==> src/rtl/ahb_pkg.sv <==
// Shared AHB definitions: transfer-type encodings and the arbiter state
// encoding. Imported by the arbiter and by the bridge slave interface.
package ahb_pkg;

    localparam logic [1:0] HTRANS_IDLE   = 2'b00;
    localparam logic [1:0] HTRANS_BUSY   = 2'b01;
    localparam logic [1:0] HTRANS_NONSEQ = 2'b10;
    localparam logic [1:0] HTRANS_SEQ    = 2'b11;

    typedef enum logic [1:0] {
        PARK = 2'd0,  // no requests, grant parked on master 0
        OWN  = 2'd1,  // granted master active, unlocked
        LOCK = 2'd2   // granted master holds a locked sequence
    } arb_state_t;

    // A transfer that moves data (NONSEQ or SEQ) as opposed to IDLE/BUSY.
    function automatic logic is_beat(input logic [1:0] trans);
        return (trans == HTRANS_NONSEQ) || (trans == HTRANS_SEQ);
    endfunction

endpackage : ahb_pkg

==> src/rtl/ahb_bus_arbiter_rr_pick.sv <==
// Combinational round-robin select: the first set bit of req, searching
// upward from index start with wrap-around. Returns one-hot, index and a
// found flag. When nothing is requested all outputs are zero.
module rr_pick #(
    parameter int N  = 4,
    parameter int MW = $clog2(N)
) (
    input  logic [N-1:0]  req,
    input  logic [MW-1:0] start,
    output logic [N-1:0]  grant,
    output logic [MW-1:0] idx,
    output logic          found
);

    // Walk the request vector once from start; the first hit wins.
    always_comb begin
        // NOTE: every output gets a default before the loop so no path
        // leaves it unassigned, which would otherwise infer a latch.
        grant = '0;
        idx   = '0;
        found = 1'b0;
        for (int i = 0; i < N; i++) begin
            int pos;
            pos = int'(start) + i;
            if (pos >= N) begin
                pos = pos - N;
            end
            if (!found && req[pos]) begin
                found      = 1'b1;
                idx        = MW'(pos);
                grant[pos] = 1'b1;
            end
        end
    end

endmodule : rr_pick

==> src/rtl/ahb_bus_arbiter.sv <==
// Round-robin AHB arbiter in front of the AHB-to-APB bridge slave port.
// Produces a registered one-hot grant, the address-phase and data-phase
// owner indices for the master-side muxes, and hmastlock. Ownership is
// handed over only at arbitration points (hready high and either an IDLE
// transfer, a dropped request, or an exhausted hold budget while unlocked).
module ahb_bus_arbiter
    import ahb_pkg::*;
#(
    parameter int NUM_MASTERS = 4,
    parameter int MW          = $clog2(NUM_MASTERS),
    parameter int MAX_HOLD    = 8
) (
    input  logic                   hclk,
    input  logic                   hreset,
    input  logic [NUM_MASTERS-1:0] hbusreq,
    input  logic [NUM_MASTERS-1:0] hlock,
    input  logic [1:0]             htrans,
    input  logic                   hready,
    output logic [NUM_MASTERS-1:0] hgrant,
    output logic [MW-1:0]          hmaster,
    output logic [MW-1:0]          hmaster_d,
    output logic                   hmastlock
);

    localparam int HW = $clog2(MAX_HOLD + 1);
    localparam logic [HW-1:0] HOLD_MAX = HW'(MAX_HOLD);

    arb_state_t             state;
    logic [MW-1:0]          owner;      // index of the one-hot hgrant
    logic [HW-1:0]          hold_cnt;   // completed beats in this ownership

    logic [MW-1:0]          search_start;
    logic [NUM_MASTERS-1:0] pick_grant;
    logic [MW-1:0]          pick_idx;
    logic                   pick_found;

    logic                   others_req;
    logic                   trans_idle;
    logic                   hold_sat;
    logic                   arb_point;

    arb_state_t             next_state;
    logic [MW-1:0]          next_owner;
    logic [NUM_MASTERS-1:0] next_grant;
    logic                   owner_change;

    // Search begins one past the current owner so the owner is considered
    // last; if it is the only requester it keeps the bus.
    always_comb begin
        if (owner == MW'(NUM_MASTERS - 1)) begin
            search_start = '0;
        end else begin
            search_start = owner + 1'b1;
        end
    end

    rr_pick #(
        .N  (NUM_MASTERS),
        .MW (MW)
    ) u_rr_pick (
        .req   (hbusreq),
        .start (search_start),
        .grant (pick_grant),
        .idx   (pick_idx),
        .found (pick_found)
    );

    assign others_req = |(hbusreq & ~hgrant);
    assign trans_idle = (htrans == HTRANS_IDLE);
    assign hold_sat   = (hold_cnt >= HOLD_MAX);

    // Decide whether this cycle is an arbitration point (hready is applied
    // in the register block) and what the winner would be.
    always_comb begin
        arb_point  = 1'b0;
        next_state = state;
        next_owner = owner;
        next_grant = hgrant;

        unique case (state)
            PARK:    arb_point = |hbusreq;
            OWN:     arb_point = trans_idle || !hbusreq[owner] ||
                                 (hold_sat && others_req);
            LOCK:    arb_point = trans_idle &&
                                 (!hlock[owner] || !hbusreq[owner]);
            default: arb_point = 1'b1;
        endcase

        if (pick_found) begin
            next_owner = pick_idx;
            next_grant = pick_grant;
            next_state = hlock[pick_idx] ? LOCK : OWN;
        end else begin
            next_owner = '0;
            next_grant = NUM_MASTERS'(1);
            next_state = PARK;
        end

        // Hold budget restarts whenever ownership moves or the bus parks.
        owner_change = arb_point &&
                       ((next_owner != owner) || (next_state == PARK));
    end

    // Arbiter FSM with registered grant, owner indices, lock and hold count.
    always_ff @(posedge hclk or posedge hreset) begin
        // NOTE: state is updated with non-blocking assignments so every
        // right-hand side sees the pre-edge value (hmaster_d takes the old
        // hmaster, not the one being written on this edge).
        if (hreset) begin
            state     <= PARK;
            owner     <= '0;
            hgrant    <= NUM_MASTERS'(1);
            hmaster   <= '0;
            hmaster_d <= '0;
            hmastlock <= 1'b0;
            hold_cnt  <= '0;
        end else if (hready) begin
            hmaster   <= owner;
            hmaster_d <= hmaster;
            hmastlock <= (state == LOCK) && hlock[owner];

            if (arb_point) begin
                state  <= next_state;
                owner  <= next_owner;
                hgrant <= next_grant;
            end

            if (owner_change) begin
                hold_cnt <= '0;
            end else if ((state == OWN) && is_beat(htrans) && !hold_sat) begin
                hold_cnt <= hold_cnt + 1'b1;
            end
        end
    end

endmodule : ahb_bus_arbiter

==> config.mk <==
export PLATFORM = asap7
export DESIGN_NAME = ahb_bus_arbiter
export DESIGN_NICKNAME = d
export VERILOG_FILES = /design/src/rtl/ahb_pkg.sv /design/src/rtl/ahb_bus_arbiter_rr_pick.sv /design/src/rtl/ahb_bus_arbiter.sv
export SDC_FILE = /design/constraint.sdc
export NUM_CORES = 1
export LEC_CHECK = 0
export ABC_CLOCK_PERIOD_IN_PS = 720
export BUFFER_PORTS_ARGS = -buffer_cell BUFx2_ASAP7_75t_R
export CELL_PAD_IN_SITES_DETAIL_PLACEMENT = 1
export CELL_PAD_IN_SITES_GLOBAL_PLACEMENT = 1
export CORE_AREA = 1 1 7.3 7.5
export CORNER = BC
export CTS_BUF_LIST = BUFx4_ASAP7_75t_R BUFx8_ASAP7_75t_R
export CTS_CLUSTER_DIAMETER = 30
export DETAILED_ROUTE_END_ITERATION = 10
export DIE_AREA = 0 0 8.3 8.5
export PLACE_DENSITY_LB_ADDON = 0.1
export SKIP_LAST_GASP = 1
export SLEW_MARGIN = 15
export SYNTH_ARGS = -nofsm -noshare
export SYNTH_HDL_FRONTEND = slang
export SYNTH_HIERARCHICAL = 1
export SYNTH_MINIMUM_KEEP_SIZE = 0
export SYNTH_SLANG_ARGS = --single-unit
==> constraint.sdc <==
# times in ps, capacitances in fF
create_clock -name hclk -period 720 [get_ports hclk]
set_input_delay 36 -clock hclk [delete_from_list [all_inputs] [get_ports hclk]]
set_output_delay 36 -clock hclk [all_outputs]
set_load 2 [all_outputs]
==> asap7_excerpts/config.mk <==
# Excerpt of asap7/config.mk
# The design's config.mk overrides what is set with ?=.
export DONT_USE_CELLS          = *x1p*_ASAP7* *xp*_ASAP7*
export DONT_USE_CELLS          += SDF* ICG*
export PLACE_DENSITY ?= 0.60
export MIN_ROUTING_LAYER       ?= M2
export MIN_CLK_ROUTING_LAYER   ?= M4
export MAX_ROUTING_LAYER       ?= M7
==> asap7_excerpts/tech.lef <==
# Excerpt of asap7/lef/asap7_tech_1x_201209.lef
LAYER M1
  TYPE ROUTING ;
  DIRECTION VERTICAL ;
  PITCH 0.036 ;
  WIDTH 0.018 ;
END M1
LAYER M2
  TYPE ROUTING ;
  DIRECTION HORIZONTAL ;
  WIDTH 0.018 ;
  PITCH 0.045 0.036 ;
END M2
LAYER M3
  TYPE ROUTING ;
  DIRECTION VERTICAL ;
  PITCH 0.036 ;
  WIDTH 0.018 ;
END M3
LAYER M4
  TYPE ROUTING ;
  DIRECTION HORIZONTAL ;
  PITCH 0.048 ;
  WIDTH 0.024 ;
END M4
LAYER M5
  TYPE ROUTING ;
  DIRECTION VERTICAL ;
  PITCH 0.048 ;
  WIDTH 0.024 ;
END M5
LAYER M6
  TYPE ROUTING ;
  DIRECTION HORIZONTAL ;
  PITCH 0.064 ;
  WIDTH 0.032 ;
END M6
LAYER M7
  TYPE ROUTING ;
  DIRECTION VERTICAL ;
  PITCH 0.064 ;
  WIDTH 0.032 ;
  TYPE ROUTING ;
  DIRECTION VERTICAL ;
END M7
# Excerpt of asap7/lef/asap7sc7p5t_28_R_1x_220121a.lef
SITE asap7sc7p5t
  CLASS CORE ;
  SIZE 0.054 BY 0.270 ;
END asap7sc7p5t
==> asap7_excerpts/setRC.tcl <==
# Excerpt of asap7/setRC.tcl
# kohm/um and fF/um, for estimates until the routed wires are extracted.
set_layer_rc -layer M2 -resistance 4.62311E-02 -capacitance 1.84542E-01
set_layer_rc -layer M3 -resistance 3.63251E-02 -capacitance 1.53955E-01
set_layer_rc -layer M4 -resistance 2.03083E-02 -capacitance 1.89434E-01
set_layer_rc -layer M5 -resistance 1.93005E-02 -capacitance 1.71593E-01
set_layer_rc -layer M6 -resistance 1.18619E-02 -capacitance 1.76146E-01
set_layer_rc -layer M7 -resistance 1.25311E-02 -capacitance 1.47030E-01
set_wire_rc -signal -resistance 3.23151E-02 -capacitance 1.73323E-01
set_wire_rc -clock -resistance 5.13971E-02 -capacitance 1.44549E-01
==> asap7_excerpts/cells.lib <==
/* Parts of the Liberty data used for synthesis and timing (excerpt, values as in the source). It
   holds, for a selection of cell families, the type with the most total area after synthesis of run
   1. Some cells of the worst setup path after layout of run 1 are included. Some of that path's
   arcs have their delay table, in full. Where several tables fit an arc's edges, the slowest sets
   its delay; tables that set no delay on this path are left out. Units and nominal conditions, the
   same in each file, are given once. Everything else is left out. */
/* asap7/lib/NLDM/asap7sc7p5t_AO_RVT_FF_nldm_211120.lib.gz */
library (asap7sc7p5t_AO_RVT_FF_nldm_211120) {
  delay_model : table_lookup;
  capacitive_load_unit (1,ff);
  leakage_power_unit : "1pW";
  time_unit : "1ps";
  voltage_unit : "1V";
  nom_temperature : 0;
  nom_voltage : 0.77;
  operating_conditions (PVT_0P77V_0C) {
    process : 1;
    temperature : 0;
    voltage : 0.77;
  }
  cell (AO21x1_ASAP7_75t_R) {
    area : 0.08748;
    leakage_power () {
      value : 82.0151;
    }
    pin (Y) {
      direction : output;
      function : "(A1 * A2) + (B)";
    }
    pin (A1) {
      direction : input;
      capacitance : 0.620008;
    }
    pin (A2) {
      direction : input;
      capacitance : 0.634173;
    }
    pin (B) {
      direction : input;
      capacitance : 0.634463;
    }
  }
}
/* asap7/lib/NLDM/asap7sc7p5t_INVBUF_RVT_FF_nldm_220122.lib.gz */
library (asap7sc7p5t_INVBUF_RVT_FF_nldm_211120) {
  cell (INVx1_ASAP7_75t_R) {
    area : 0.04374;
    leakage_power () {
      value : 32.6162;
    }
    pin (Y) {
      direction : output;
      function : "!A";
    }
    pin (A) {
      direction : input;
      capacitance : 0.683716;
    }
  }
}
/* asap7/lib/NLDM/asap7sc7p5t_OA_RVT_FF_nldm_211120.lib.gz */
library (asap7sc7p5t_OA_RVT_FF_nldm_211120) {
  lu_table_template (delay_template_7x7_x1) {
    variable_1 : input_net_transition;
    variable_2 : total_output_net_capacitance;
  }
  cell (OAI21x1_ASAP7_75t_R) {
    area : 0.11664;
    pin (Y) {
      direction : output;
      function : "(!A1 * !A2) + (!B)";
      timing () {
        related_pin : "B";
        timing_sense : negative_unate;
        timing_type : combinational;
        when : "(!A1 * A2)";
        cell_rise (delay_template_7x7_x1) {
          index_1 ("5, 10, 20, 40, 80, 160, 320");
          index_2 ("0.72, 1.44, 2.88, 5.76, 11.52, 23.04, 46.08");
          values ( \
            "4.5153, 5.54415, 7.57303, 11.4357, 19.1459, 34.3898, 64.7947", \
            "5.77036, 7.0775, 9.24196, 13.1404, 20.8487, 36.113, 66.6582", \
            "7.50921, 9.28714, 12.1151, 16.6274, 24.3531, 39.5391, 69.91", \
            "9.86958, 12.2873, 16.1448, 22.1334, 31.2917, 46.626, 77.0045", \
            "13.2078, 16.3835, 21.5228, 29.6533, 41.9807, 60.5372, 91.1939", \
            "17.9193, 22.0923, 29.0096, 39.9201, 56.6237, 81.5074, 118.539", \
            "24.5461, 30.0234, 39.1347, 53.7712, 76.0547, 110.118, 159.793" \
          );
        }
      }
    }
    pin (A1) {
      direction : input;
      capacitance : 1.23921;
    }
    pin (A2) {
      direction : input;
      capacitance : 1.07892;
    }
    pin (B) {
      direction : input;
      capacitance : 1.37889;
    }
  }
}
/* asap7/lib/NLDM/asap7sc7p5t_SIMPLE_RVT_FF_nldm_211120.lib.gz */
library (asap7sc7p5t_SIMPLE_RVT_FF_nldm_250407) {
  lu_table_template (delay_template_7x7) {
    variable_1 : input_net_transition;
    variable_2 : total_output_net_capacitance;
  }
  cell (XNOR2x2_ASAP7_75t_R) {
    area : 0.16038;
    pin (Y) {
      direction : output;
      function : "(A * B) + (!A * !B)";
      timing () {
        related_pin : "B";
        timing_sense : negative_unate;
        timing_type : combinational;
        when : "!A";
        cell_fall (delay_template_7x7) {
          index_1 ("5, 10, 20, 40, 80, 160, 320");
          index_2 ("1.44, 2.88, 5.76, 11.52, 23.04, 46.08, 92.16");
          values ( \
            "24.56, 27.1547, 31.4057, 38.8004, 52.5193, 79.3931, 132.907", \
            "25.7601, 28.3497, 32.6001, 39.9901, 53.7281, 80.5736, 134.113", \
            "27.6704, 30.2613, 34.5213, 41.9206, 55.6373, 82.525, 136.033", \
            "30.3133, 32.8804, 37.1038, 44.4967, 58.2212, 85.0833, 138.608", \
            "34.0129, 36.5606, 40.8017, 48.1692, 61.8567, 88.7215, 142.259", \
            "38.8308, 41.4018, 45.6585, 53.0398, 66.7461, 93.5975, 147.034", \
            "44.7823, 47.3656, 51.6344, 59.0338, 72.7726, 99.6366, 153.142" \
          );
        }
      }
    }
    pin (A) {
      direction : input;
      capacitance : 1.08224;
    }
    pin (B) {
      direction : input;
      capacitance : 1.01434;
    }
  }
}
/* asap7/lib/NLDM/asap7sc7p5t_SEQ_RVT_FF_nldm_220123.lib */
library (asap7sc7p5t_SEQ_RVT_FF_nldm_220123) {
  cell (DFFASRHQNx1_ASAP7_75t_R) {
    area : 0.37908;
    leakage_power () {
      value : 190.671;
    }
    pin (QN) {
      direction : output;
      function : "IQN";
    }
    pin (CLK) {
      direction : input;
      capacitance : 0.503152;
    }
    pin (D) {
      direction : input;
      capacitance : 0.623429;
    }
    pin (RESETN) {
      direction : input;
      capacitance : 0.802909;
    }
    pin (SETN) {
      direction : input;
      capacitance : 1.16446;
    }
    ff (IQN,IQNN) {
      clear : "!SETN";
      clocked_on : "CLK";
      next_state : "!D";
      preset : "!RESETN";
    }
  }
}
# --- Word level (Yosys, flattened, before mapping) ---
# Cells that the tools add are included.
word_totals:
  register_bits: 17
  input_bits: 13
  out_inout_bits: 9
  word_cells: 124
classes:
  add_sub_neg: 9
  order_cmp: 15
  eq_ne: 6
  muxes: 50
  n_bitwise: 5
  n_reduce_logical: 32
op_table:
  columns: ["operator", "n"]
  rows:
  - ["$ge A32 B1 Y1 const B", 4]
  - ["$lt A32 B4 Y1 const B", 4]
  - ["$mux W32", 4]
  - ["$ge A32 B4 Y1 const B", 3]
  - ["$sub A32 B4 Y32 const B", 3]
  - ["$mux W4", 7]
  - ["$mux W1", 19]
  - ["$mux W2", 8]
  - ["$bmux W1 S2", 7]
  - ["$logic_and A1 B1 Y1", 13]
  - ["$or A4 B4 Y4", 3]
  - ["$demux W1 S2", 4]
  - ["$eq A2 B2 Y1 const B", 4]
  - ["$reduce_or A4 Y1", 2]
  - ["$add A2 B2 Y3 const B", 2]
  - ["$logic_not A1 Y1", 6]
  - ["$logic_not A2 Y1", 3]
  - ["$lt A2 B3 Y1 const B", 2]
  - ["$logic_or A1 B1 Y1", 5]
  - ["$add A4 B1 Y4 const B", 1]
  - ["$and A4 B4 Y4", 1]
  - ["$ge A4 B4 Y1 const B", 1]
  - ["$not A4 Y4", 1]
  - ["$reduce_and A2 Y1", 2]
  - ["other kinds (8)", 8]

# --- Longest topological paths before layout ---
# Gate-level depths: netlist of run 1.
depth:
  ltp_word: 26
  depth_mapped: 11
  depth_no_buf: 9

# --- By module ---
# The synthesis of run 1 kept the hierarchy.
by_module_without_submodules:
  columns: ["mod", "n_inst", "cells_per_inst", "area_per_inst_um2", "seq_area_each_um2"]
  rows:
  - ["ahb_bus_arbiter", 1, 124, 15.951, 6.444]
  - ["rr_pick", 1, 29, 3.237, 0.000]

# --- Worst setup path before layout of run 1 ---
# OpenSTA, ideal clock, no wires.
synth_timing:
  path_type: "reg2reg"
  start: "register owner[0]"
  end: "register hold_cnt[0]"
  setup_ps: 15.2
  arrival_ps: 256.7
  t_required_ps: 704.8
  setup_slack_ps: 448.1
  path_stages_with_launch: 10
  path_buffers: 1
  period_less_slack_ps: 271.9
  cell_sequence: "DFFASRHQNx1 XOR2x2 BUFx12f AO21x1 AO21x1 AOI22x1 XNOR2x2 OR3x1 AO22x1 OAI21x1"
synth_via:
  elab_chain_len: 26
  word_cells_on_any_way: 67
  classes_between: "add/sub (8); order compare (4); eq/ne (2); mux (36); reduce/logical (17)"
synth_lines:
  columns: ["element", "line", "rtl"]
  rows:
  - ["from (decl)", "ahb_bus_arbiter.sv:29", "logic [MW-1:0] owner;"]
  - ["from (signal assigned)", "ahb_bus_arbiter.sv:124", "owner <= next_owner;"]
  - ["$add A2 B1 Y2 or $eq A2 B2 Y1 (tied branches)", "ahb_bus_arbiter.sv:53, ahb_bus_arbiter.sv:50", null]
  - ["$mux W2 (*)", "ahb_bus_arbiter.sv:50", "if (owner == MW'(NUM_MASTERS - 1)) begin"]
  - ["via search_start[1]", "ahb_bus_arbiter.sv:32", "logic [MW-1:0] search_start;"]
  - ["branches (longest 14 deep; another with $sub A32 B4 Y32)", null, null]
  - ["$mux W2 (*)", "ahb_bus_arbiter_rr_pick.sv:28", "if (!found && req[pos]) begin"]
  - ["via pick_idx[1]", "ahb_bus_arbiter.sv:34", "logic [MW-1:0] pick_idx;"]
  - ["$bmux W1 S2", "ahb_bus_arbiter.sv:92", "next_state = hlock[pick_idx] ? LOCK : OWN;"]
  - ["$mux W1 (implied by the code)", "ahb_bus_arbiter.sv:92", null]
  - ["$mux W2", "ahb_bus_arbiter.sv:92", null]
  - ["$mux W2", "ahb_bus_arbiter.sv:89", "if (pick_found) begin"]
  - ["$logic_not A2 Y1", "ahb_bus_arbiter.sv:101", "((next_owner != owner) || (next_state == PARK));"]
  - ["$logic_or A1 B1 Y1 (*)", "ahb_bus_arbiter.sv:101", null]
  - ["$logic_and A1 B1 Y1 (*)", "ahb_bus_arbiter.sv:100", "owner_change = arb_point &&"]
  - ["$reduce_bool A2 Y1 (no source line)", null, null]
  - ["$reduce_and A2 Y1 (no source line)", null, null]
  - ["to (signal assigned)", "ahb_bus_arbiter.sv:131", "hold_cnt <= hold_cnt + 1'b1;"]
  - ["to (decl)", "ahb_bus_arbiter.sv:30", "logic [HW-1:0] hold_cnt;"]
# Mark *: on every way through the listed nets, which the timed path passes. The select of a mux whose other input is x is not followed.
# A chain may end at the register's enable or synchronous reset.

# --- Worst setup path after layout of run 1 ---
layout_timing:
  start: "register owner[1]"
  end: "register hold_cnt[0]"
# Same word-level chain as after synthesis.

# --- The excerpt's cells in the synthesized netlist of run 1 ---
synth_cells_by_type:
  columns: ["lib_cell", "n", "total_area_um2"]
  rows:
  - ["DFFASRHQNx1", 17, 6.444]
  - ["AO21x1", 17, 1.487]
  - ["INVx1", 30, 1.312]
  - ["OAI21x1", 3, 0.350]
  - ["XNOR2x2", 2, 0.321]
  - ["other types (27)", 84, 9.273]
  - ["all cells", 153, 19.187]

# --- Worst setup path after layout of run 1, arc by arc ---
# With extracted wires. A load is pins plus wire; the timer also models wire resistance, so a delay can differ from the table's value at that load.
layout_path_start:
  path_type: "reg2reg"
  launch_clk_at_ps: 38.3
layout_arcs:
  columns: ["lib_cell", "pins", "edges", "input_wire_delay_ps", "input_transition_ps", "fanout", "load_cap_fF", "arc_delay_ps"]
  rows:
  - ["DFFASRHQNx1", "CLK -> QN", "rise -> rise", 0.0, 16.7, 12, 12.09, 76.7]
  - ["XOR2x2", "B -> Y", "rise -> rise", 1.9, 82.3, 9, 13.17, 56.1]
  - ["INVx8", "A -> Y", "rise -> fall", 2.0, 46.2, 6, 6.30, 9.7]
  - ["AO221x1", "C -> Y", "fall -> fall", 0.8, 13.7, 1, 1.33, 25.1]
  - ["AOI22x1", "B2 -> Y", "fall -> rise", 0.1, 12.3, 4, 4.09, 19.1]
  - ["XNOR2x2", "B -> Y", "rise -> fall", 0.5, 33.9, 1, 0.74, 28.2]
  - ["OR3x1", "C -> Y", "fall -> fall", 0.1, 8.2, 4, 4.34, 30.7]
  - ["AO22x1", "A2 -> Y", "fall -> fall", 0.3, 27.2, 1, 1.63, 25.1]
  - ["OAI21x1", "B -> Y", "fall -> rise", 0.2, 13.1, 1, 0.78, 6.4]
layout_capture:
  arrival_ps: 321.3
  t_required_ps: 746.3
  setup_slack_ps: 425.0

==> results of run 1 <==
==> worst max-delay path: cells and delay by family (launching register included) <==
kind            cells  cell delay, ps
xor+xnor            2              84
flops               1              77
compound gates      4              76
simple gates        1              31
buf+inv             1              10
==> sequential cells by signal, summed over array words and instances, names as in the netlist <==
signal and cells:
hgrant 4, hmaster 2, hmaster_d 2, hmastlock 1
hold_cnt 4, owner 2, state 2
==> layer usage <==
metal / share of wire (%) / vias to the layer above / wire (µm) / GRT usage [%]
M4: 7.5 / 7 / 31 / 1.19
M5: 2.7 / 0 / 11 / 2.05
M2: 41 / 874 / 167 / 18.4
M6: 0 / 0 / 0 / 0
M3: 49 / 70 / 201 / 15.8
M1: - / 589 / - / -
M7: 0 / - / 0 / 0
==> cell type report <==
type	instances	area share (%)
tie cells	17	3.34
inverters	33	7.07
repair buffers	21	6.88
well taps	46	6.02
flip-flops and latches	17	28.9
multi-input cells	95	45.9
clock buffers	4	1.83
==> cells in the mapped netlist (2+ instances only) <==
cell / count / area share (%)
OR2x2: 2 / 0.91
AND4x1: 3 / 1.6
XNOR2x2: 2 / 1.7
AOI22x1: 4 / 3.0
AOI21x1: 7 / 4.3
AO21x1: 17 / 7.8
AO221x1: 2 / 1.5
OR4x1: 6 / 3.2
AO22x1: 3 / 2.1
NOR2x1: 3 / 1.4
OR5x1: 3 / 1.8
NAND2x1: 11 / 5.0
INVx2: 2 / 0.61
AND3x1: 2 / 0.91
OAI21x1: 3 / 1.8
OA21x2: 7 / 3.7
INVx1: 30 / 6.8
BUFx6f: 2 / 1.5
AND4x2: 5 / 3.0
BUFx2: 2 / 0.76
OA211x2: 10 / 6.1
DFFASRHQNx1: 17 / 34
==> power by group <==
part	total, mW	internal (mW)	switching, mW	leakage (nW)
logic	0.153	0.0734	0.0797	8.01
registers	0.0692	0.0508	0.0184	1.91
clock network	0.0251	0.0133	0.0118	0.304
==> cells by family (layout without fill, tap and decap cells) <==
group | count (synthesis) | in the layout | synth area share (%)
buffers and inverters | 40 | 58 | 12.9
other | 1 | 17 | 0.228
AOI/OAI and AO/OA | 56 | 56 | 32.4
DFF | 17 | 17 | 33.6
and+or+nand+nor | 36 | 36 | 18.3
xor gates and xnor gates | 3 | 3 | 2.51
==> final timing paths <==
path | start | to | slack, ps | cells past startpoint
max | owner[1]$_DFFE_PP0P_ | hold_cnt[0]$_DFFE_PP0P_ | 425 | 8
min | hreset | hmastlock$_DFFE_PP0P_ | 22 | 2
max reg2reg | owner[1]$_DFFE_PP0P_ | hold_cnt[0]$_DFFE_PP0P_ | 425 | 8
min reg2reg | hmastlock$_DFFE_PP0P_ | hmastlock$_DFFE_PP0P_ | 39 | 1
max in group asynchronous | hreset | hgrant[0]$_DFFE_PP1P_ | 653 | 2
min in group hclk | hready | hmastlock$_DFFE_PP0P_ | 24 | 2
==> impl_metrics.csv, run 1 <==
group,metric,value,unit
timing,timing.final.crit_share,41.0,%
placed_design,gp_congestion,0.483,
clock_tree,cts.repair.resized,0,
grt,grt_pass1_wl,704,µm
setup_path,end_kind,"flip-flop",
placed_design,dp.final_hpwl,310,µm
floorplan,die_w,8.30,µm
synthesis,yosysSeqAreaShare,33.6,%
floorplan,rows,23,
layout,drive_above_1_share,30.5,%
clock_tree,tritoncts,"built",
clock_tree,postCtsSetupBuffers,0,
pwr,p_leak,10.2,nW
grt,grt.overflow.total,0,
routing,drt_iter0_drc,21,
routing,drc,0,
clock_tree,cts-hold-fix-buffers,0,
clock_tree,cts-root-buf,"BUFx4",
layout,layout_commonest_cell,"INVx1",
run,max-cap-violations,0,
clock_tree,h-tree-depth,1,
placed_design,dpl_worst_slack,428,ps
floorplan,io_pins,22,
placed_design,place_area,21.9,µm²
routing,vias_per_cell,6.61,
routing,routedWlPerCell,1.76,µm
timing,fmax,3390,MHz
timing,maxSlewViolCount,0,
clock_tree,cts_num_sinks,17,
synthesis,synthFlopType,"DFFASRHQNx1",
pwr,power-per-cell-area,11100,nW/µm²
routing,vias,1540,
timing,slew_headroom,65.2,%
clock_tree,clock_latency,38,ps
pwr,total_power,0.247,mW
timing,worst_slack,425,ps
timing,finalHoldViolCount,0,
synthesis,yosys_register_bits,17,
synthesis,synth_cell_type_count,32,
setup_path,crit_chain,"XOR2x2 -> INVx8 -> AO221x1 -> AOI22x1 -> XNOR2x2 -> OR3x1 -> AO22x1 -> OAI21x1",
placed_design,io_buffers,21,
floorplan,die_h,8.50,µm
routing,wl,411,µm
timing,setup-tns-final,0,ps
setup_path,slowest_stage,"DFFASRHQNx1",
setup_path,worst_ep_arrival_time,321,ps
synthesis,async_flop_share,100,%
setup_path,slowest_delay,77,ps
routing,drt_first_pass_iters,2,
setup_path,worstSetupPathType,"reg2reg",
min_path,hold_class,"in2async",
grt,grt_pass1_vias,1488,
run_status,status,"finished clean",
layout,area_growth,16.0,%
timing,setup_viol,0,
layout,stdcell_count,233,
layout,n_antenna_cell,0,
synthesis,synth_area,19.2,µm²
timing,worstMarginPinSlew,111,ps
floorplan,coreArea,38.9,µm²
floorplan,start_util,49.3,%
timing,fin_worst_skew,2.85,ps
layout,fill_cells,295,
layout,final_util,57.2,%
layout,layout.area.seq,6.44,µm²
clock_tree,clk_pin_slew_worst_paths,17,ps
routing,antenna_left,0,
floorplan,die_area,70.6,µm²
clock_tree,cts-buffers-inserted,3,
layout,multiInputGateArea,10.2,µm²
timing,min_period,295,ps
timing,hold-worst-slack,21.9,ps
grt,grt_max_degree,23,
layout,stdcell_area,22.3,µm²
setup_path,required,746,ps
layout,layout.nets,201,
setup_path,path_max_fanout,12,
synthesis,synth.avg_cell_area,0.125,µm²
grt,globalRouteTotalUtil,7.74,%
synthesis,yosysWarnings,33,
clock_tree,cts_buffer_depth,2,
setup_path,worstSetupStartpointType,"flip-flop",
layout,final_cell_mix,"INVx1, BUFx2, AO21x1, DFFASRHQNx1, TIEHIx1",
placed_design,dp.cells,229,
synthesis,synth_cells,153,
timing,rsz0062_at_grt,"false",
pwr,ir_drop,0.00237,V
No activity file was read; power rests on OpenSTA's default activity.
==> run 2, diff against run 1 <==
--- a/config.mk
+++ b/config.mk
@@ -5,16 +5,17 @@
 export SDC_FILE = /design/constraint.sdc
 export NUM_CORES = 1
 export LEC_CHECK = 0
-export ABC_CLOCK_PERIOD_IN_PS = 720
+export ABC_AREA = 1
+export ABC_CLOCK_PERIOD_IN_PS = 310
 export BUFFER_PORTS_ARGS = -buffer_cell BUFx2_ASAP7_75t_R
 export CELL_PAD_IN_SITES_DETAIL_PLACEMENT = 1
 export CELL_PAD_IN_SITES_GLOBAL_PLACEMENT = 1
-export CORE_AREA = 1 1 7.3 7.5
+export CORE_AREA = 1 1 9 9.2
 export CORNER = BC
 export CTS_BUF_LIST = BUFx4_ASAP7_75t_R BUFx8_ASAP7_75t_R
 export CTS_CLUSTER_DIAMETER = 30
 export DETAILED_ROUTE_END_ITERATION = 10
-export DIE_AREA = 0 0 8.3 8.5
+export DIE_AREA = 0 0 10 10.2
 export PLACE_DENSITY_LB_ADDON = 0.1
 export SKIP_LAST_GASP = 1
 export SLEW_MARGIN = 15
==> constraint.sdc (replaced) <==
# times in ps, capacitances in fF
create_clock -name hclk -period 310 [get_ports hclk]
set_input_delay 15.5 -clock hclk [delete_from_list [all_inputs] [get_ports hclk]]
set_output_delay 15.5 -clock hclk [all_outputs]
set_load 2 [all_outputs]
==> impl_metrics.csv, run 2 <==
group,metric,value,unit
run_status,status,"finished clean",
timing,worstMarginPinSlew,111,ps
setup_path,reg2reg_slack,4,ps
timing,slew_headroom,65.2,%
synthesis,synthFlopType,"DFFASRHQNx1",
synthesis,ys_top_cells_by_area,"DFFASRHQNx1, NAND2x1, NOR2x1",
setup_path,end_kind,"flip-flop",
timing,setup_viol,0,
setup_path,path_max_fanout,4,
clock_tree,cts_buffer_depth,2,
floorplan,coreArea,64.3,µm²
run,max-cap-violations,0,
routing,m2_length,263,µm
timing,maxSlewViolCount,0,
layout,n_antenna_cell,0,
grt,use_m2,17.7,%
synthesis,synth_cell_type_count,29,
min_path,hold_class,"in2async",
timing,rsz0062_at_grt,"true",
setup_path,r2r.worst_path.cells,14,
layout,stdcell_count,371,
synthesis,yosysWarnings,33,
setup_path,worst_ep_arrival_time,331,ps
grt,grt_pass1_wl,933,µm
floorplan,io_pins,22,
timing,fin_worst_skew,1.65,ps
floorplan,die_h,10.2,µm
grt,grt_use_m4,1.68,%
grt,top_usage_layer,"M2",
placed_design,dp.final_hpwl,465,µm
floorplan,start_util,45.6,%
clock_tree,cts-hold-fix-buffers,0,
setup_path,worstSetupPathType,"reg2reg",
layout,drive_above_1_share,26.0,%
routing,drt_iter0_drc,12,
clock_tree,h-tree-depth,1,
synthesis,synth.avg_cell_area,0.117,µm²
synthesis,async_flop_share,100,%
floorplan,die_w,10,µm
grt,grt_use_m3,14.0,%
floorplan,die_area,102,µm²
layout,final_cell_mix,"NAND2x1, NOR2x1, INVx1",
routing,m4WireLength,22,µm
synthesis,synthMostInstantiatedCell,"NAND2x1",
timing,finalHoldViolCount,0,
synthesis,yosysSeqAreaShare,22.0,%
grt,grt_max_degree,18,
synthesis,yosys_register_bits,17,
timing,min_period,306,ps
clock_tree,clk_pin_slew_worst_paths,15,ps
clock_tree,clock_latency,38,ps
setup_path,required,335,ps
floorplan,rows,30,
clock_tree,cts_num_sinks,17,
layout,layout_commonest_cell,"NAND2x1",
routing,m3WireLength,280,µm
clock_tree,cts-root-buf,"BUFx4",
clock_tree,tritoncts,"built",
placed_design,dp.cells,362,
setup_path,worstSetupStartpointType,"flip-flop",
setup_path,r2r_end,"hold_cnt[2]$_DFFE_PP0P_",
synthesis,synth_cells,251,
layout,area_growth,19.5,%
routing,wl,576,µm
grt,grt_pass1_vias,2075,
routing,antenna_left,0,
routing,routedWlPerCell,1.55,µm
clock_tree,cts-buffers-inserted,3,
placed_design,gp_congestion,0.540,
routing,drc,0,
layout,layout.nets,325,
synthesis,yosysTopAreaCell,"DFFASRHQNx1",
timing,fmax,3270,MHz
synthesis,synth_area,29.4,µm²
layout,fill_cells,525,
routing,vias_per_cell,5.79,
timing,timing.final.crit_share,98.7,%
setup_path,worstReg2RegStart,"owner[0]$_DFFE_PP0P_",
routing,vias,2147,
routing,drt_first_pass_iters,2,
grt,grt.overflow.total,0,
grt,globalRouteTotalUtil,7.13,%
synthesis,synth_top_area_share,22.0,%
layout,largestRegisters,"hgrant x4, hold_cnt x4",
placed_design,io_buffers,21,
synthesis,synth_common_cells,"NAND2x1, NOR2x1, INVx1",
## run 2: cell types whose count changed after synthesis, moves of 8 or more
| cell | previous run | this run |
|---|---|---|
| OA211x2 | 10 | 0 |
| NAND3x1 | 0 | 12 |
| NOR2x1 | 3 | 42 |
| OAI21x1 | 3 | 22 |
| AOI21x1 | 7 | 18 |
| INVx1 | 30 | 38 |
| NAND2x1 | 11 | 44 |
## run 2: how the worst max path moves through the flow
stage                         startpoint                      end  slack, ps  cells past startpoint
floorplan           owner[0]$_DFFE_PP0P_  hold_cnt[2]$_DFFE_PP0P_        -55                     16
global placement    owner[0]$_DFFE_PP0P_  hold_cnt[1]$_DFFE_PP0P_          4                     15
detailed placement  owner[0]$_DFFE_PP0P_  hold_cnt[2]$_DFFE_PP0P_          2                     17
CTS                 owner[0]$_DFFE_PP0P_  hold_cnt[2]$_DFFE_PP0P_          1                     15
global route        owner[0]$_DFFE_PP0P_  hold_cnt[2]$_DFFE_PP0P_         -6                     14
finish              owner[0]$_DFFE_PP0P_  hold_cnt[2]$_DFFE_PP0P_          4                     14
## run 2: per-stage QoR
stage | util, % | setup TNS [ps] | setup WS (ps) | cell area, µm² | hold WS, ps
2_1_floorplan | - | -236 | -55.0 | 30.2 | 19.4
3_3_place_gp | 52.9 | 0 | 3.55 | 34.0 | 44.6
3_5_place_dp | 52.9 | 0 | 2.29 | 34.0 | 45.0
4_1_cts | 53.7 | 0 | 1.38 | 34.5 | 3.35
5_1_grt | 54.6 | -20.8 | -5.76 | 35.1 | 5.63
6_report | 54.6 | 0 | 3.89 | 35.1 | 1.72
## run 2: routing by layer
layer	vias up	part of all wire, %
M1	883	-
M2	1194	46
M3	56	49
M4	14	3.8
M5	0	1.7
M6	0	0
M7	-	0
## run 2: worst max-delay path, cell delays in order (launching register included)
cell         delay, ps
DFFASRHQNx1         48
XOR2x2              34
XNOR2x2             31
BUFx3               15
NAND2x1             13
NAND2x1             14
NAND2x2             12
NAND2x1             13
NAND2x2             13
XOR2x2              26
AND3x4              19
AOI21x1             10
OAI21x1             22
NAND2x1             10
NAND2x1             10
## run 2: cell families (layout without fill, tap and decap cells)
logic type,after synthesis,count (layout),synth area share (%)
flip-flops,17,17,22.0
AO/OA/AOI/OAI,60,60,22.9
other,1,17,0.149
XOR/XNOR,7,7,3.87
buffers and inverters,52,96,12.6
AND/OR/NAND/NOR,114,114,38.5
## run 2: area by class of cell
| cell class | count | area [µm²] | share of cell area, % |
|---|---|---|---|
| Clock buffer | 4 | 0.408 | 1.16 |
| Sequential cell | 17 | 6.44 | 18.4 |
| Multi-Input combinational cell | 181 | 19.3 | 55.1 |
| Tie cell | 17 | 0.744 | 2.12 |
| Inverter | 43 | 2.19 | 6.23 |
| Tap cell | 60 | 1.75 | 4.99 |
| Timing Repair Buffer | 49 | 4.21 | 12.0 |
## run 2: timing repair
item                                    4_1_cts  5_1_grt
endpoints found under the setup margin        3        4
gates cloned                                  0        0
gates resized for setup                       1        3
pin swaps                                     1       13
setup buffers                                 1        4
Power of run 2 is not shown: default switching activity piles up to over one toggle a cycle in this logic, so the estimate is an artifact.
==> run 3, diff against run 2 <==
--- a/config.mk
+++ b/config.mk
@@ -6,16 +6,16 @@
 export NUM_CORES = 1
 export LEC_CHECK = 0
 export ABC_AREA = 1
-export ABC_CLOCK_PERIOD_IN_PS = 310
+export ABC_CLOCK_PERIOD_IN_PS = 393
 export BUFFER_PORTS_ARGS = -buffer_cell BUFx2_ASAP7_75t_R
 export CELL_PAD_IN_SITES_DETAIL_PLACEMENT = 1
 export CELL_PAD_IN_SITES_GLOBAL_PLACEMENT = 1
-export CORE_AREA = 1 1 9 9.2
+export CORE_AREA = 1 1 8.8 9
 export CORNER = BC
 export CTS_BUF_LIST = BUFx4_ASAP7_75t_R BUFx8_ASAP7_75t_R
 export CTS_CLUSTER_DIAMETER = 30
 export DETAILED_ROUTE_END_ITERATION = 10
-export DIE_AREA = 0 0 10 10.2
+export DIE_AREA = 0 0 9.8 10
 export PLACE_DENSITY_LB_ADDON = 0.1
 export SKIP_LAST_GASP = 1
 export SLEW_MARGIN = 15
==> constraint.sdc (replaced) <==
# times in ps, capacitances in fF
create_clock -name hclk -period 393 [get_ports hclk]
set_input_delay 19.65 -clock hclk [delete_from_list [all_inputs] [get_ports hclk]]
set_output_delay 19.65 -clock hclk [all_outputs]
set_load 2 [all_outputs]
==> impl_metrics.csv, run 3 (same netlist as run 2, synthesis figures left out) <==
group,metric,value,unit
run_status,status,"finished clean",
setup_path,path_max_fanout,9,
routing,drc,0,
clock_tree,cts-buffers-inserted,3,
floorplan,start_util,48.5,%
floorplan,coreArea,60.5,µm²
grt,grt_pass1_vias,1939,
grt,grt.overflow.total,0,
clock_tree,postCtsSetupBuffers,0,
placed_design,dp.final_hpwl,439,µm
layout,area_growth,10.2,%
clock_tree,cts_num_sinks,17,
routing,routedWlPerCell,1.60,µm
grt,grt_pass1_wl,909,µm
placed_design,dpl_worst_slack,28.7,ps
layout,final_cell_mix,"NAND2x1, NOR2x1, INVx1",
timing,slew_headroom,65.5,%
clock_tree,cts-hold-fix-buffers,0,
setup_path,required,418,ps
timing,maxSlewViolCount,0,
clock_tree,tritoncts,"built",
setup_path,end_kind,"flip-flop",
run,max-cap-violations,0,
setup_path,worstReg2RegStart,"owner[0]$_DFFE_PP0P_",
floorplan,die_area,98.0,µm²
setup_path,r2r.worst_path.cells,13,
timing,worstMarginPinSlew,110,ps
timing,timing.final.crit_share,93.2,%
setup_path,worstSetupPathType,"reg2reg",
clock_tree,clk_pin_slew_worst_paths,16,ps
setup_path,crit_family,"simple AND/OR/NAND/NOR gates",
routing,vias_per_cell,5.89,
setup_path,path_common_cell,"NAND2x1",
placed_design,place_area,32.0,µm²
clock_tree,clock_latency,38,ps
clock_tree,cts_buffer_depth,2,
placed_design,gp_congestion,0.552,
timing,hold-worst-slack,5.93,ps
grt,globalRouteTotalUtil,7.23,%
setup_path,worst_ep_arrival_time,391,ps
routing,wl,549,µm
layout,drive_above_1_share,18.2,%
routing,drt_iter0_drc,20,
setup_path,r2r_end,"hold_cnt[2]$_DFFE_PP0P_",
timing,setup_viol,0,
layout,largestRegisters,"hgrant x4, hold_cnt x4",
timing,finalHoldViolCount,0,
timing,worst_slack,26.7,ps
timing,setup-tns-final,0,ps
timing,rsz0062_at_grt,"false",
setup_path,worstSetupStartpointType,"flip-flop",
setup_path,slowest_stage,"DFFASRHQNx1",
floorplan,io_pins,22,
min_path,hold_class,"in2async",
routing,antenna_left,0,
clock_tree,h-tree-depth,1,
timing,fin_worst_skew,2.01,ps
floorplan,rows,29,
routing,vias,2021,
setup_path,slowest_delay,48,ps
layout,layout.nets,299,
floorplan,die_h,10,µm
grt,grt_max_degree,27,
routing,drt_first_pass_iters,2,
timing,min_period,366,ps
placed_design,io_buffers,21,
layout,layout_commonest_cell,"NAND2x1",
setup_path,reg2reg_slack,27,ps
layout,stdcell_area,32.3,µm²
setup_path,crit_chain,"XOR2x2 -> XOR2x1 -> OAI21x1 -> AOI21x1 -> NAND2x2 -> NAND2x1 -> NAND2x1 -> XOR2x2 -> AND3x1 -> AOI21x1 -> OAI21x1 -> NAND2x1 -> NAND2x1",
clock_tree,cts-root-buf,"BUFx4",
layout,n_antenna_cell,0,
floorplan,die_w,9.80,µm
setup_path,cp_num_buf_inv,0,
timing,fmax,2730,MHz
clock_tree,cts.repair.resized,0,
## run 3: how the worst max path moves through the flow
stage                               from                       to  cells after the start
floorplan           owner[0]$_DFFE_PP0P_  hold_cnt[0]$_DFFE_PP0P_                     16
global placement    owner[0]$_DFFE_PP0P_  hold_cnt[1]$_DFFE_PP0P_                     13
detailed placement  owner[0]$_DFFE_PP0P_  hold_cnt[0]$_DFFE_PP0P_                     13
CTS                 owner[0]$_DFFE_PP0P_  hold_cnt[0]$_DFFE_PP0P_                     13
global route        owner[0]$_DFFE_PP0P_  hold_cnt[1]$_DFFE_PP0P_                     13
finish              owner[0]$_DFFE_PP0P_  hold_cnt[2]$_DFFE_PP0P_                     13
## run 3: final cells by class
class / instances / area [µm²]
clock buffer: 3 / 0.306
clock inverter: 1 / 0.0583
fill: 487 / 28.1
inverter: 43 / 2.17
multi-input combinational: 181 / 19.2
sequential: 17 / 6.44
tap: 58 / 1.69
tie: 17 / 0.744
timing repair buffer: 23 / 1.76
## run 3: through the flow
step	std cells	util, %
final	343	53.5
after global routing	343	53.5
after CTS	343	53.5
after detailed placement	339	52.9
after global placement	339	52.9
after floorplan	267	-
## run 3: per-layer routing
| metal | wire [µm] | part of all wire [%] | track usage, % | vias up |
|---|---|---|---|---|
| M1 | - | - | - | 831 |
| M3 | 248 | 45 | 13.3 | 69 |
| M4 | 31 | 5.6 | 1.68 | 13 |
| M2 | 257 | 47 | 18.9 | 1108 |
| M6 | 0 | 0 | 0 | 0 |
| M7 | 0 | 0 | 0 | - |
| M5 | 11 | 2.0 | 1.18 | 0 |
## run 3: worst register-to-register path, stage by stage (launching register included)
cell	delay [ps]
DFFASRHQNx1	48
XOR2x2	41
XOR2x1	33
OAI21x1	22
AOI21x1	35
NAND2x2	14
NAND2x1	31
NAND2x1	17
XOR2x2	27
AND3x1	22
AOI21x1	19
OAI21x1	25
NAND2x1	11
NAND2x1	10
Power of run 3 is left out for the same reason.
